===== config.mk =====
export PLATFORM = asap7
export DESIGN_NAME = mf_gate_unit_flat
export DESIGN_NICKNAME = d
export VERILOG_FILES = /design/src/rtl/mf_gate_unit_pkg.sv /design/src/rtl/mf_gate_unit_if.sv /design/src/rtl/mf_gate_unit_core.sv /design/src/rtl/mf_gate_unit.sv /design/src/flat_wrapper.sv
export SDC_FILE = /design/constraint.sdc
export NUM_CORES = 1
export LEC_CHECK = 0
export ABC_CLOCK_PERIOD_IN_PS = 320
export BUFFER_PORTS_ARGS = -buffer_cell BUFx3_ASAP7_75t_R
export CORE_MARGIN = 2.5
export CORE_UTILIZATION = 30
export CORNER = WC
export CTS_CLUSTER_DIAMETER = 10
export DETAILED_ROUTE_END_ITERATION = 7
export HOLD_SLACK_MARGIN = 10.0
export PLACE_DENSITY = 0.47
export SYNTH_ARGS = -nofsm -noshare
export SYNTH_HDL_FRONTEND = slang
export SYNTH_SLANG_ARGS = --single-unit

===== constraint.sdc =====
# times in ps, capacitances in fF
create_clock -name clk -period 320 [get_ports clk]
set_input_delay 64 -clock clk [delete_from_list [all_inputs] [get_ports clk]]
set_output_delay 64 -clock clk [all_outputs]
set_load 0.5 [all_outputs]

===== src/rtl/mf_gate_unit_pkg.sv =====
// rtl/mf_gate_unit_pkg.sv - shared types and constants for the multi-function gate unit
package mf_gate_pkg;

  typedef enum logic [1:0] {SEL_AND, SEL_OR, SEL_XOR, SEL_NAND} mfg_sel_t;
  typedef enum logic [1:0] {ST_IDLE, ST_SWEEP, ST_DRAIN, ST_DONE} mfg_state_t;

  localparam int SIG_W = 16;

endpackage


===== src/rtl/mf_gate_unit_if.sv =====
// rtl/mf_gate_unit_if.sv - beat input / result output handshake bundle
interface mf_gate_unit_if #(
  parameter int WIDTH = 4
);
  logic             in_valid;
  logic             in_ready;
  logic [WIDTH-1:0] x;
  logic [WIDTH-1:0] y;
  logic [1:0]       sel;
  logic             out_valid;
  logic             out_ready;
  logic [WIDTH-1:0] f;
  logic [WIDTH-1:0] f_x;
  logic [WIDTH-1:0] f_y;
  logic [1:0]       f_sel;

  modport master (
    output in_valid, x, y, sel, out_ready,
    input  in_ready, out_valid, f, f_x, f_y, f_sel
  );

  modport slave (
    input  in_valid, x, y, sel, out_ready,
    output in_ready, out_valid, f, f_x, f_y, f_sel
  );
endinterface


===== src/rtl/mf_gate_unit_core.sv =====
// rtl/mf_gate_unit_core.sv - combinational WIDTH-bit bitwise function select
module mf_gate_core
  import mf_gate_pkg::*;
#(
  parameter int WIDTH = 4
) (
  input  logic [WIDTH-1:0] x_i,
  input  logic [WIDTH-1:0] y_i,
  input  mfg_sel_t         sel_i,
  output logic [WIDTH-1:0] f_o
);

  always_comb begin
    f_o = '0;
    case (sel_i)
      SEL_AND:  f_o = x_i & y_i;
      SEL_OR:   f_o = x_i | y_i;
      SEL_XOR:  f_o = x_i ^ y_i;
      SEL_NAND: f_o = ~(x_i & y_i);
      default:  f_o = '0;
    endcase
  end

endmodule


===== src/rtl/mf_gate_unit.sv =====
// rtl/mf_gate_unit.sv - pipelined bitwise gate unit with exhaustive self-sweep
// Optional output signature register enabled by MFG_SIGNATURE_EN.
module mf_gate_unit
  import mf_gate_pkg::*;
#(
  parameter int WIDTH      = 4,
  parameter int PIPE_DEPTH = 2
) (
  input  logic              clk,
  input  logic              rst,
  mf_gate_unit_if.slave     bus,
  input  logic              sweep_start,
  output logic              sweep_busy,
  output logic              sweep_done,
  output logic [SIG_W-1:0]  sig
);

  localparam int CNT_W = 2*WIDTH + 2;
  localparam int LAST  = PIPE_DEPTH - 1;

  mfg_state_t       state_q, state_d;
  logic [CNT_W-1:0] cnt_q, cnt_d;

  logic [PIPE_DEPTH-1:0] vld_q;
  logic [WIDTH-1:0]      f_q   [PIPE_DEPTH];
  logic [WIDTH-1:0]      x_q   [PIPE_DEPTH];
  logic [WIDTH-1:0]      y_q   [PIPE_DEPTH];
  logic [1:0]            sel_q [PIPE_DEPTH];

  logic             adv;
  logic             in_ready;
  logic             src_vld;
  logic [WIDTH-1:0] src_x, src_y, src_f;
  logic [1:0]       src_sel;
  logic [WIDTH-1:0] sw_x, sw_y;
  logic [1:0]       sw_sel;

  assign adv = !vld_q[LAST] | bus.out_ready;
  assign {sw_x, sw_y, sw_sel} = cnt_q;

  always_ff @(posedge clk) begin
    if (rst) begin
      state_q <= ST_IDLE;
      cnt_q   <= '0;
    end else begin
      state_q <= state_d;
      cnt_q   <= cnt_d;
    end
  end

  always_comb begin
    state_d = state_q;
    cnt_d   = cnt_q;
    case (state_q)
      ST_IDLE, ST_DONE: begin
        if (sweep_start) begin
          state_d = ST_SWEEP;
          cnt_d   = '0;
        end
      end
      ST_SWEEP: begin
        if (adv) begin
          cnt_d = cnt_q + CNT_W'(1);
          if (&cnt_q) state_d = ST_DRAIN;
        end
      end
      ST_DRAIN: begin
        if (vld_q == '0) state_d = ST_DONE;
      end
      default: state_d = ST_IDLE;
    endcase
  end

  // A start pulse in IDLE/DONE takes priority over a concurrent external beat.
  always_comb begin
    sweep_busy = (state_q == ST_SWEEP) || (state_q == ST_DRAIN);
    sweep_done = (state_q == ST_DONE);
    in_ready   = adv && ((state_q == ST_IDLE) || (state_q == ST_DONE)) && !sweep_start;
    src_vld    = 1'b0;
    src_x      = bus.x;
    src_y      = bus.y;
    src_sel    = bus.sel;
    if (state_q == ST_SWEEP) begin
      src_vld = 1'b1;
      src_x   = sw_x;
      src_y   = sw_y;
      src_sel = sw_sel;
    end else if (state_q != ST_DRAIN) begin
      src_vld = bus.in_valid && in_ready;
    end
  end

  mf_gate_core #(.WIDTH(WIDTH)) u_core (
    .x_i   (src_x),
    .y_i   (src_y),
    .sel_i (mfg_sel_t'(src_sel)),
    .f_o   (src_f)
  );

  always_ff @(posedge clk) begin
    if (rst) begin
      vld_q <= '0;
      for (int i = 0; i < PIPE_DEPTH; i++) begin
        f_q[i]   <= '0;
        x_q[i]   <= '0;
        y_q[i]   <= '0;
        sel_q[i] <= '0;
      end
    end else if (adv) begin
      vld_q[0] <= src_vld;
      f_q[0]   <= src_f;
      x_q[0]   <= src_x;
      y_q[0]   <= src_y;
      sel_q[0] <= src_sel;
      for (int i = 1; i < PIPE_DEPTH; i++) begin
        vld_q[i] <= vld_q[i-1];
        f_q[i]   <= f_q[i-1];
        x_q[i]   <= x_q[i-1];
        y_q[i]   <= y_q[i-1];
        sel_q[i] <= sel_q[i-1];
      end
    end
  end

  assign bus.in_ready  = in_ready;
  assign bus.out_valid = vld_q[LAST];
  assign bus.f         = f_q[LAST];
  assign bus.f_x       = x_q[LAST];
  assign bus.f_y       = y_q[LAST];
  assign bus.f_sel     = sel_q[LAST];

`ifdef MFG_SIGNATURE_EN
  logic [SIG_W-1:0] sig_q, sig_d;

  always_comb begin
    sig_d = sig_q;
    if (sweep_start) begin
      sig_d = '0;
    end else if (vld_q[LAST] && bus.out_ready) begin
      sig_d = {sig_q[SIG_W-2:0], sig_q[SIG_W-1]} ^ SIG_W'(f_q[LAST]);
    end
  end

  always_ff @(posedge clk) begin
    if (rst) sig_q <= '0;
    else     sig_q <= sig_d;
  end

  assign sig = sig_q;
`else
  assign sig = '0;
`endif

endmodule


===== src/flat_wrapper.sv =====
// flat-port wrapper written by rule: the top's interface ports become plain ports
module mf_gate_unit_flat import mf_gate_pkg::*;
#(
  parameter int WIDTH      = 4,
  parameter int PIPE_DEPTH = 2
)
  (clk, rst, sweep_start, sweep_busy, sweep_done, sig, bus_in_valid, bus_x, bus_y, bus_sel, bus_out_ready, bus_in_ready, bus_out_valid, bus_f, bus_f_x, bus_f_y, bus_f_sel);
  mf_gate_unit_if #(.WIDTH(WIDTH)) bus_i ();
  input  logic clk;
  input  logic rst;
  input  logic sweep_start;
  output logic sweep_busy;
  output logic sweep_done;
  output logic [SIG_W-1:0] sig;
  input wire logic [$bits(bus_i.in_valid)-1:0] bus_in_valid;
  input wire logic [$bits(bus_i.x)-1:0] bus_x;
  input wire logic [$bits(bus_i.y)-1:0] bus_y;
  input wire logic [$bits(bus_i.sel)-1:0] bus_sel;
  input wire logic [$bits(bus_i.out_ready)-1:0] bus_out_ready;
  output wire logic [$bits(bus_i.in_ready)-1:0] bus_in_ready;
  output wire logic [$bits(bus_i.out_valid)-1:0] bus_out_valid;
  output wire logic [$bits(bus_i.f)-1:0] bus_f;
  output wire logic [$bits(bus_i.f_x)-1:0] bus_f_x;
  output wire logic [$bits(bus_i.f_y)-1:0] bus_f_y;
  output wire logic [$bits(bus_i.f_sel)-1:0] bus_f_sel;
  assign bus_i.in_valid = bus_in_valid;
  assign bus_i.x = bus_x;
  assign bus_i.y = bus_y;
  assign bus_i.sel = bus_sel;
  assign bus_i.out_ready = bus_out_ready;
  assign bus_in_ready = bus_i.in_ready;
  assign bus_out_valid = bus_i.out_valid;
  assign bus_f = bus_i.f;
  assign bus_f_x = bus_i.f_x;
  assign bus_f_y = bus_i.f_y;
  assign bus_f_sel = bus_i.f_sel;
  mf_gate_unit #(.WIDTH(WIDTH), .PIPE_DEPTH(PIPE_DEPTH)) u_core (.clk(clk), .rst(rst), .bus(bus_i), .sweep_start(sweep_start), .sweep_busy(sweep_busy), .sweep_done(sweep_done), .sig(sig));
endmodule

==> results.txt, run 1 <==
----------------------------------------------------
[Logic synthesis]
  Count of warnings emitted by yosys ... 1
  Most frequently used flop master after synthesis ... DFFHQNx1_ASAP7_75t_R
  Cells after Synth ... roughly 330
  Synth Register Bits ... 42
  Async SR Flop Fraction ... 0%
  Share of the yosys chip area belonging to registers ... 32.6%
  Mapped cell area ... 37.6 sq um
  Number of distinct library cells after synthesis ... 33
  Post-synthesis average cell area ... 0.115 sq um

[Worst setup path]
  Worst R2R Setup Slack ... -53 ps
  Critical path fanouts, max ... 3
  Required time reported for the critical path endpoint ... 256 ps
  Arrival time reported for the critical path endpoint ... 335 ps
  Critical path class ... reg2out
  Worst setup EP type ... output pin
  Category of the worst setup path launch point ... register

[Clocking]
  Later-pin clock latency in the skew report ... roughly 83 ps
  Total CTS buffers ... 5
  Cell at the root of the clock tree ... BUFx4_ASAP7_75t_R
  CTS sink cnt ... 42
  Deepest level of the CTS H-tree ... 2
  Clock buffer depth ... 2
  Clock transition at the register clock pins on the worst setup and hold paths after CTS ... 38 ps
  Clock tree from TritonCTS ... done

[Placed design]
  Final RePlAce weighted congestion ... 0.523
  Placed Instance Area ... 41.5 sq um
  HPWL reported at the end of detailed placement ... approximately 640 um
  Count of input and output buffers ... 32
  Pre-CTS setup slack ... -32.9 ps

[Floorplanning]
  Die footprint ... 262 sq um
  Horizontal die dimension ... 16.2 um
  IO Count ... 49
  Initial Utilization ... 31.3%
  Die Y ... between 15 and 20 um
  Floorplan Core Area ... about 120 sq um
  Cell Rows ... 40

[STA]
  Hold Fails Final Rpt ... 0
  Max Clock Skew ... 4.62 ps
  Transition time at the pin with the least slew margin ... between 90 and 100 ps
  Time the final worst path needs with I/O delays and setup ... 399 ps
  Slew Viols, Final ... 0
  Unrepaired setup endpoints after global routing ... true
  Worst path setup slack after routing ... -79.0 ps
  Remaining max-slew budget at the tightest pin ... 71.0%
  Total setup violations reported at the end of the flow ... 29
  Share of the cycle needed by the critical path after routing ... 125%
  FMAX ... 2.51 GHz
  Fin Hold WS ... about 16 ps
  Total negative slack ... -978 ps

[Pwr]
  P_sw ... 0.109 mW
  Pwr dens ... 8480 nW/um^2
  Switching power as a share of total power ... 28.9%
  Internal power contribution ... 0.268 mW
  Combinational cell fraction of total power ... 36.5%
  Maximum vdd ir drop ... 3230 uV
  Sequential Power Share ... 39.2%
  Static leakage ... just under 600 nW
  Relative contribution of the clock network to total power ... 24.3%

[Cells and area]
  Layout Nets ... approximately 380
  Proportion of layout cells with a drive suffix above 1 ... between 40 and 50%
  Diode count ... 0
  Area added between synthesis and finish ... 18.7%
  Utilization after layout ... 37.1%
  Design Area, Final ... around 45 sq um

[GRT]
  Wire length of the first global-routing pass ... 1270 um
  GR Overflow Total ... 0
  Maximum number of pins on one net before global-route repair ... 21
  Overall Global Routing Usage ... 3.75%
  Number of global-route vias before repair ... 2,485

[Routing]
  Routed length per placed instance ... 1.81 um
  Post-detailed-route count of antenna-violating nets ... 0
  Via density per instance ... 5.85
  Wire length reported by the detailed router ... 797 um
  Starting DRT DRC Count ... 47
  DRC viols ... 0
  Number of vias in the routed layout ... 2,580
  Length of the first detailed-routing pass in iterations ... 4

[Hold path]
  Path class of the lowest-slack min-delay path ... in2reg

[Run]
  Count of max-cap constraint violations ... 0

[Run status]
  Result of the run ... finished with violations
  Failing checks ... negative setup slack

----------------------------------------------------
==> logic make-up (layout without fill, tap and decap cells) <==
group	Yosys count	in the layout	share of synthesized area [%]
AO/OA/AOI/OAI	81	81	24.7
XOR/XNOR	2	2	0.893
buffers and inverters	116	135	21.0
flip-flops	42	42	32.6
other	1	16	0.116
AND/OR/NAND/NOR	85	85	20.7
==> critical path: stages (launching register included) <==
cell                  delay [ps]
DFFHQNx1_ASAP7_75t_R          86
BUFx3_ASAP7_75t_R             36
XOR2x2_ASAP7_75t_R            53
NOR2x1_ASAP7_75t_R            19
AND2x2_ASAP7_75t_R            32
BUFx3_ASAP7_75t_R             25
==> flip-flops by register name, indices dropped and copies added, names as in the netlist <==
name and flops:
u_core.f_q 8, u_core.x_q 8, u_core.y_q 8, u_core.sel_q 4, u_core.vld_q 2, u_core.cnt_q 10, u_core.state_q 2
==> worst paths after layout <==
path	start	end	cells past startpoint
worst max-delay path	u_core.state_q[0]	bus_in_ready	5
worst min-delay path	rst	u_core.sel_q[0][0]	3
worst max register to register	u_core.state_q[1]	u_core.f_q[0][3]	7
worst min register to register	u_core.sel_q[0][0]	u_core.sel_q[0][0]	1
==> synth_stat cells, types with 3 or more instances <==
master                instances  area, sq um
AO21x1_ASAP7_75t_R           13         1.14
BUFx2_ASAP7_75t_R            63         4.59
INVx1_ASAP7_75t_R            37         1.62
NAND2x1_ASAP7_75t_R          26         2.27
BUFx3_ASAP7_75t_R             9        0.787
OR3x1_ASAP7_75t_R            12         1.05
AND2x2_ASAP7_75t_R            4        0.350
DFFHQNx1_ASAP7_75t_R         42         12.2
AOI21x1_ASAP7_75t_R          12         1.40
OR4x1_ASAP7_75t_R             4        0.408
AO32x1_ASAP7_75t_R            5        0.583
OAI21x1_ASAP7_75t_R           5        0.583
OA21x2_ASAP7_75t_R            9        0.919
OR2x2_ASAP7_75t_R             3        0.262
AND3x1_ASAP7_75t_R           16         1.40
OA211x2_ASAP7_75t_R          30         3.50
BUFx6f_ASAP7_75t_R            4        0.583
NOR2x1_ASAP7_75t_R           12         1.05
==> per-layer routing <==
layer,wire length (um),GRT usage (%)
M2,321,7.97
M3,374,7.26
M4,54,1.56
M5,45,1.48
M6,0,0
M7,0,0
==> layout make-up <==
| type | count | area [sq um] |
|---|---|---|
| clock buffer | 7 | 1.02 |
| fill | 610 | 75.6 |
| sequential | 42 | 12.2 |
| timing repair buffer | 87 | 8.37 |
| clock inverter | 1 | 0.0729 |
| timing repair inverter | 1 | 0.0583 |
| tie | 16 | 0.700 |
| tap | 80 | 2.33 |
| multi-input combinational | 168 | 17.9 |
| inverter | 39 | 1.85 |
==> power groups by stage <==
stage / Combinational (mW) / Clock [mW] / Sequential, mW
after floorplan: 0.103 / 0 / 0.155
after global placement: 0.121 / 0 / 0.154
after detailed placement: 0.121 / 0 / 0.154
after CTS: 0.127 / 0.0936 / 0.148
after global routing: 0.146 / 0.0980 / 0.149
final: 0.138 / 0.0917 / 0.148
==> cells in the final DEF (no fill, tap or decap), types with 3 or more instances in the layout <==
master and count:
NOR2x1_ASAP7_75t_R 11, TIELOx1_ASAP7_75t_R 16, BUFx12f_ASAP7_75t_R 3, BUFx3_ASAP7_75t_R 45, NAND2x1_ASAP7_75t_R 26, AOI21x1_ASAP7_75t_R 12, BUFx6f_ASAP7_75t_R 11, OR3x1_ASAP7_75t_R 12
INVx1_ASAP7_75t_R 35, AND3x2_ASAP7_75t_R 7, AO21x1_ASAP7_75t_R 13, DFFHQNx1_ASAP7_75t_R 42, OAI21x1_ASAP7_75t_R 5, OR4x1_ASAP7_75t_R 4, AND3x1_ASAP7_75t_R 8, BUFx2_ASAP7_75t_R 29
AO32x1_ASAP7_75t_R 5, BUFx4_ASAP7_75t_R 5, OA21x2_ASAP7_75t_R 9, OA211x2_ASAP7_75t_R 30, AND2x2_ASAP7_75t_R 3
==> per-stage QoR <==
step | instances | power (mW)
finish | 441 | 0.378
global route | 441 | 0.393
CTS | 438 | 0.369
detailed placement | 425 | 0.275
global placement | 425 | 0.275
floorplan | 342 | 0.258
==> what timing repair did <==
action / CTS / global route
hold buffers: 1 / 0
setup endpoints to repair: 38 / 31
hold endpoints to repair: 2 / 0
pin swaps: 4 / 24
gates cloned: 1 / 1
resized for setup: 13 / 30
setup buffers: 3 / 5
Power figures use the tool's default switching activity.
==> inputs of run 2 (changes only) <==
Settings changed: ABC_AREA set to 1.
==> run 2 against run 1 <==
Effect of this change:
- the flow still finishes with violations (negative setup slack)
- area after synthesis down 3.5%
- sequential power up 28%
- core utilization increased by 2.8 points
- flip-flop and latch count unchanged
- critical path depth is 1 higher
- final cell count is 2.7% higher
- first-iteration DRC count rose by 15%
- synthesized cell count down 7.3%
- setup slack worse by 5.8 ps
- via count down 5.5%
- non-clock buffer count is 10 higher
==> results.txt, run 2 <==
----------------------------------------------------
[STA]
  Total setup violations reported at the end of the flow ... 25 (was 29)
  Transition time at the pin with the least slew margin ... 98.6 ps (was 92.9 ps)
  Slew Viols, Final ... 0 (unchanged)
  Remaining max-slew budget at the tightest pin ... 69.2% (was 71.0%)
  Share of the cycle needed by the critical path after routing ... 127% (was 125%)
  Hold Fails Final Rpt ... 0 (unchanged)
  Unrepaired setup endpoints after global routing ... true (unchanged)
  Max Clock Skew ... 5.15 ps (was 4.62 ps)
  Time the final worst path needs with I/O delays and setup ... 405 ps (was 399 ps)
  Worst path setup slack after routing ... -84.9 ps (was -79.0 ps)
  FMAX ... 2.47 GHz (was 2.51 GHz)

[Clocking]
  Clock tree from TritonCTS ... done (unchanged)
  CTS sink cnt ... 42 (unchanged)
  Cell at the root of the clock tree ... BUFx4_ASAP7_75t_R (unchanged)
  Later-pin clock latency in the skew report ... 83 ps (about the same)
  Clock transition at the register clock pins on the worst setup and hold paths after CTS ... 38 ps (about the same)
  Deepest level of the CTS H-tree ... 2 (unchanged)
  Clock buffer depth ... 2 (unchanged)
  Total CTS buffers ... 5 (unchanged)

[Worst setup path]
  Category of the worst setup path launch point ... register (unchanged)
  Startpoint of the worst register-to-register path ... u_core.state_q[0] (was u_core.state_q[1])
  Critical path fanouts, max ... 2 (was 3)
  Arrival time reported for the critical path endpoint ... 341 ps (was 335 ps)
  Required time reported for the critical path endpoint ... 256 ps (about the same)
  Largest stage delay, worst path ... 86 ps (about the same)
  Worst Setup SP ... u_core.state_q[0] (unchanged)
  Library cell contributing the largest single delay on the critical path ... DFFHQNx1_ASAP7_75t_R (unchanged)
  Critical path class ... reg2out (unchanged)
  Chain of cells forming the critical path ... BUFx3 -> XNOR2x1 -> BUFx3 -> NAND2x2 -> NOR2x1 -> BUFx3 (was BUFx3 -> XOR2x2 -> NOR2x1 -> AND2x2 -> BUFx3)
  Worst setup EP type ... output pin (unchanged)
  Worst path most repeated cell ... BUFx3_ASAP7_75t_R (unchanged)

[Pwr]
  Pwr dens ... 14,800 nW/um^2 (was 8480 nW/um^2)
  Static leakage ... 538 nW (was 593 nW)
  Maximum vdd ir drop ... 4950 uV (was 3230 uV)
  Sum of internal, switching and leakage power ... 0.680 mW (was 0.378 mW)

[Logic synthesis]
  Leading cell types by total area after synthesis ... DFFHQNx1_ASAP7_75t_R, BUFx2_ASAP7_75t_R, NAND2x1_ASAP7_75t_R (was DFFHQNx1_ASAP7_75t_R, BUFx2_ASAP7_75t_R, OA211x2_ASAP7_75t_R)
  Top-area cell type share of the netlist area ... 33.8% (was 32.6%)
  Synth area leader ... DFFHQNx1_ASAP7_75t_R (unchanged)
  Most frequently used flop master after synthesis ... DFFHQNx1_ASAP7_75t_R (unchanged)
  Count of warnings emitted by yosys ... 1 (unchanged)
  Cells after Synth ... 303 (was 327)
  Synth Register Bits ... 42 (unchanged)
  Cell with the most instances after synthesis ... INVx1_ASAP7_75t_R (was BUFx2_ASAP7_75t_R)
  Async SR Flop Fraction ... 0% (unchanged)
  Post-synthesis average cell area ... 0.120 sq um (was 0.115 sq um)
  Leading post-synthesis cells by instance count ... INVx1_ASAP7_75t_R, BUFx2_ASAP7_75t_R, DFFHQNx1_ASAP7_75t_R (was BUFx2_ASAP7_75t_R, DFFHQNx1_ASAP7_75t_R, INVx1_ASAP7_75t_R)
  Mapped cell area ... 36.2 sq um (was 37.6 sq um)
  Share of the yosys chip area belonging to registers ... 33.8% (was 32.6%)
  Number of distinct library cells after synthesis ... 28 (was 33)

[Run status]
  Result of the run ... finished with violations (unchanged)
  Failing checks ... negative setup slack (unchanged)

[Floorplanning]
  Initial Utilization ... 31.5% (was 31.3%)
  Die footprint ... 256 sq um (was 262 sq um)
  IO Count ... 49 (unchanged)
  Horizontal die dimension ... 16.0 um (was 16.2 um)
  Die Y ... 16.0 um (was 16.2 um)
  Floorplan Core Area ... 115 sq um (was 120 sq um)
  Cell Rows ... 39 (was 40)

[Cells and area]
  Most used cells in the layout excluding fill and tap cells ... BUFx3_ASAP7_75t_R, INVx1_ASAP7_75t_R, DFFHQNx1_ASAP7_75t_R (was BUFx3_ASAP7_75t_R, DFFHQNx1_ASAP7_75t_R, INVx1_ASAP7_75t_R)
  Number of flip-flops under the largest register name ... 10 (unchanged)
  Reg with most FFs ... u_core.cnt_q (unchanged)
  Layout Nets ... 389 (was 375)
  Proportion of layout cells with a drive suffix above 1 ... 40.3% (was 45.4%)
  Diode count ... 0 (unchanged)
  Most frequent standard cell in the layout excluding fill and tap cells ... BUFx3_ASAP7_75t_R (unchanged)
  Design Area, Final ... 45.9 sq um (was 44.6 sq um)
  Area added between synthesis and finish ... 26.6% (was 18.7%)

[GRT]
  Number of global-route vias before repair ... 2,316 (was 2,485)
  GR Overflow Total ... 0 (unchanged)
  Wire length of the first global-routing pass ... 1170 um (was 1270 um)
  Overall Global Routing Usage ... 3.52% (was 3.75%)
  Maximum number of pins on one net before global-route repair ... 26 (was 21)

[Hold path]
  Source of the worst hold timing path ... rst (unchanged)
  Path class of the lowest-slack min-delay path ... in2reg (unchanged)

[Routing]
  Starting DRT DRC Count ... 54 (was 47)
  DRC viols ... 0 (unchanged)
  Post-detailed-route count of antenna-violating nets ... 0 (unchanged)
  Routed length per placed instance ... 1.64 um (was 1.81 um)
  Length of the first detailed-routing pass in iterations ... 3 (was 4)
  Wire length reported by the detailed router ... 743 um (was 797 um)
  Via density per instance ... 5.38 (was 5.85)
  Number of vias in the routed layout ... 2,438 (was 2,580)

[Placed design]
  Count of input and output buffers ... 32 (unchanged)
  HPWL reported at the end of detailed placement ... 612 um (was 644 um)
  Final RePlAce weighted congestion ... 0.511 (was 0.523)
  Pre-CTS setup slack ... -54.5 ps (was -32.9 ps)
  Placed Instance Area ... 42.2 sq um (was 41.5 sq um)

[Run]
  Count of max-cap constraint violations ... 0 (unchanged)

----------------------------------------------------
==> run 2: cells by family after synthesis <==
kind of cell / synth area share, %
xor gates and xnor gates: 0.483
other: 0.121
DFF: 33.8
and+or+nand+nor: 25.5
buffers and inverters: 18.2
AOI/OAI and AO/OA: 21.9
==> run 2: critical path: cells and delay by family, from the launching register on <==
family / cells / cell delay, ps
xor+xnor: 1 / 34
flops: 1 / 86
buf+inv: 3 / 102
simple gates: 2 / 36
==> run 2: area by class of cell <==
cell class,count,area (sq um)
clock buffer,6,0.627
clock inverter,2,0.146
fill,590,69.0
inverter,53,2.52
multi-input combinational,159,18.4
sequential,42,12.2
tap,78,2.27
tie,16,0.700
timing repair buffer,97,8.92
==> run 2: metrics by stage <==
stage	util (%)	hold WS, ps	setup TNS (ps)	std cells
floorplan	-	75.8	-423	318
global placement	36.7	78.4	-744	427
detailed placement	36.7	78.9	-742	427
CTS	38.8	24.4	-1396	446
global route	39.9	22.9	-1593	453
finish	39.9	25.5	-1216	453
==> run 2: where the power goes <==
| part | internal [mW] | leakage (nW) | switching [mW] | total, mW |
|---|---|---|---|---|
| registers | 0.177 | 114 | 0.0115 | 0.189 |
| logic | 0.207 | 412 | 0.214 | 0.421 |
| clock network | 0.0287 | 12.3 | 0.0419 | 0.0706 |
==> run 2: path summary, 6_finish.rpt <==
path / to / slack, ps / cells past startpoint
worst min register to register: u_core.sel_q[0][2] / 78 / 1
worst max-delay path: bus_in_ready / -85 / 6
worst max register to register: u_core.state_q[1] / -73 / 10
worst min-delay path: u_core.state_q[0] / 25 / 3
==> run 2: metal layers <==
metal / up-vias / global-route usage, % / wire [um]
M1: 1047 / - / -
M2: 1277 / 7.55 / 309
M3: 79 / 6.80 / 356
M4: 35 / 1.23 / 34
M5: 0 / 1.57 / 43
M6: 0 / 0 / 0
M7: - / 0 / 0
==> run 2: what timing repair did <==
action | in CTS | in global routing
pin swaps | 7 | 19
gates resized for setup | 18 | 20
setup endpoints to repair | 23 | 34
hold buffers | 2 | 0
setup buffers | 9 | 9
hold endpoints to repair | 3 | 0
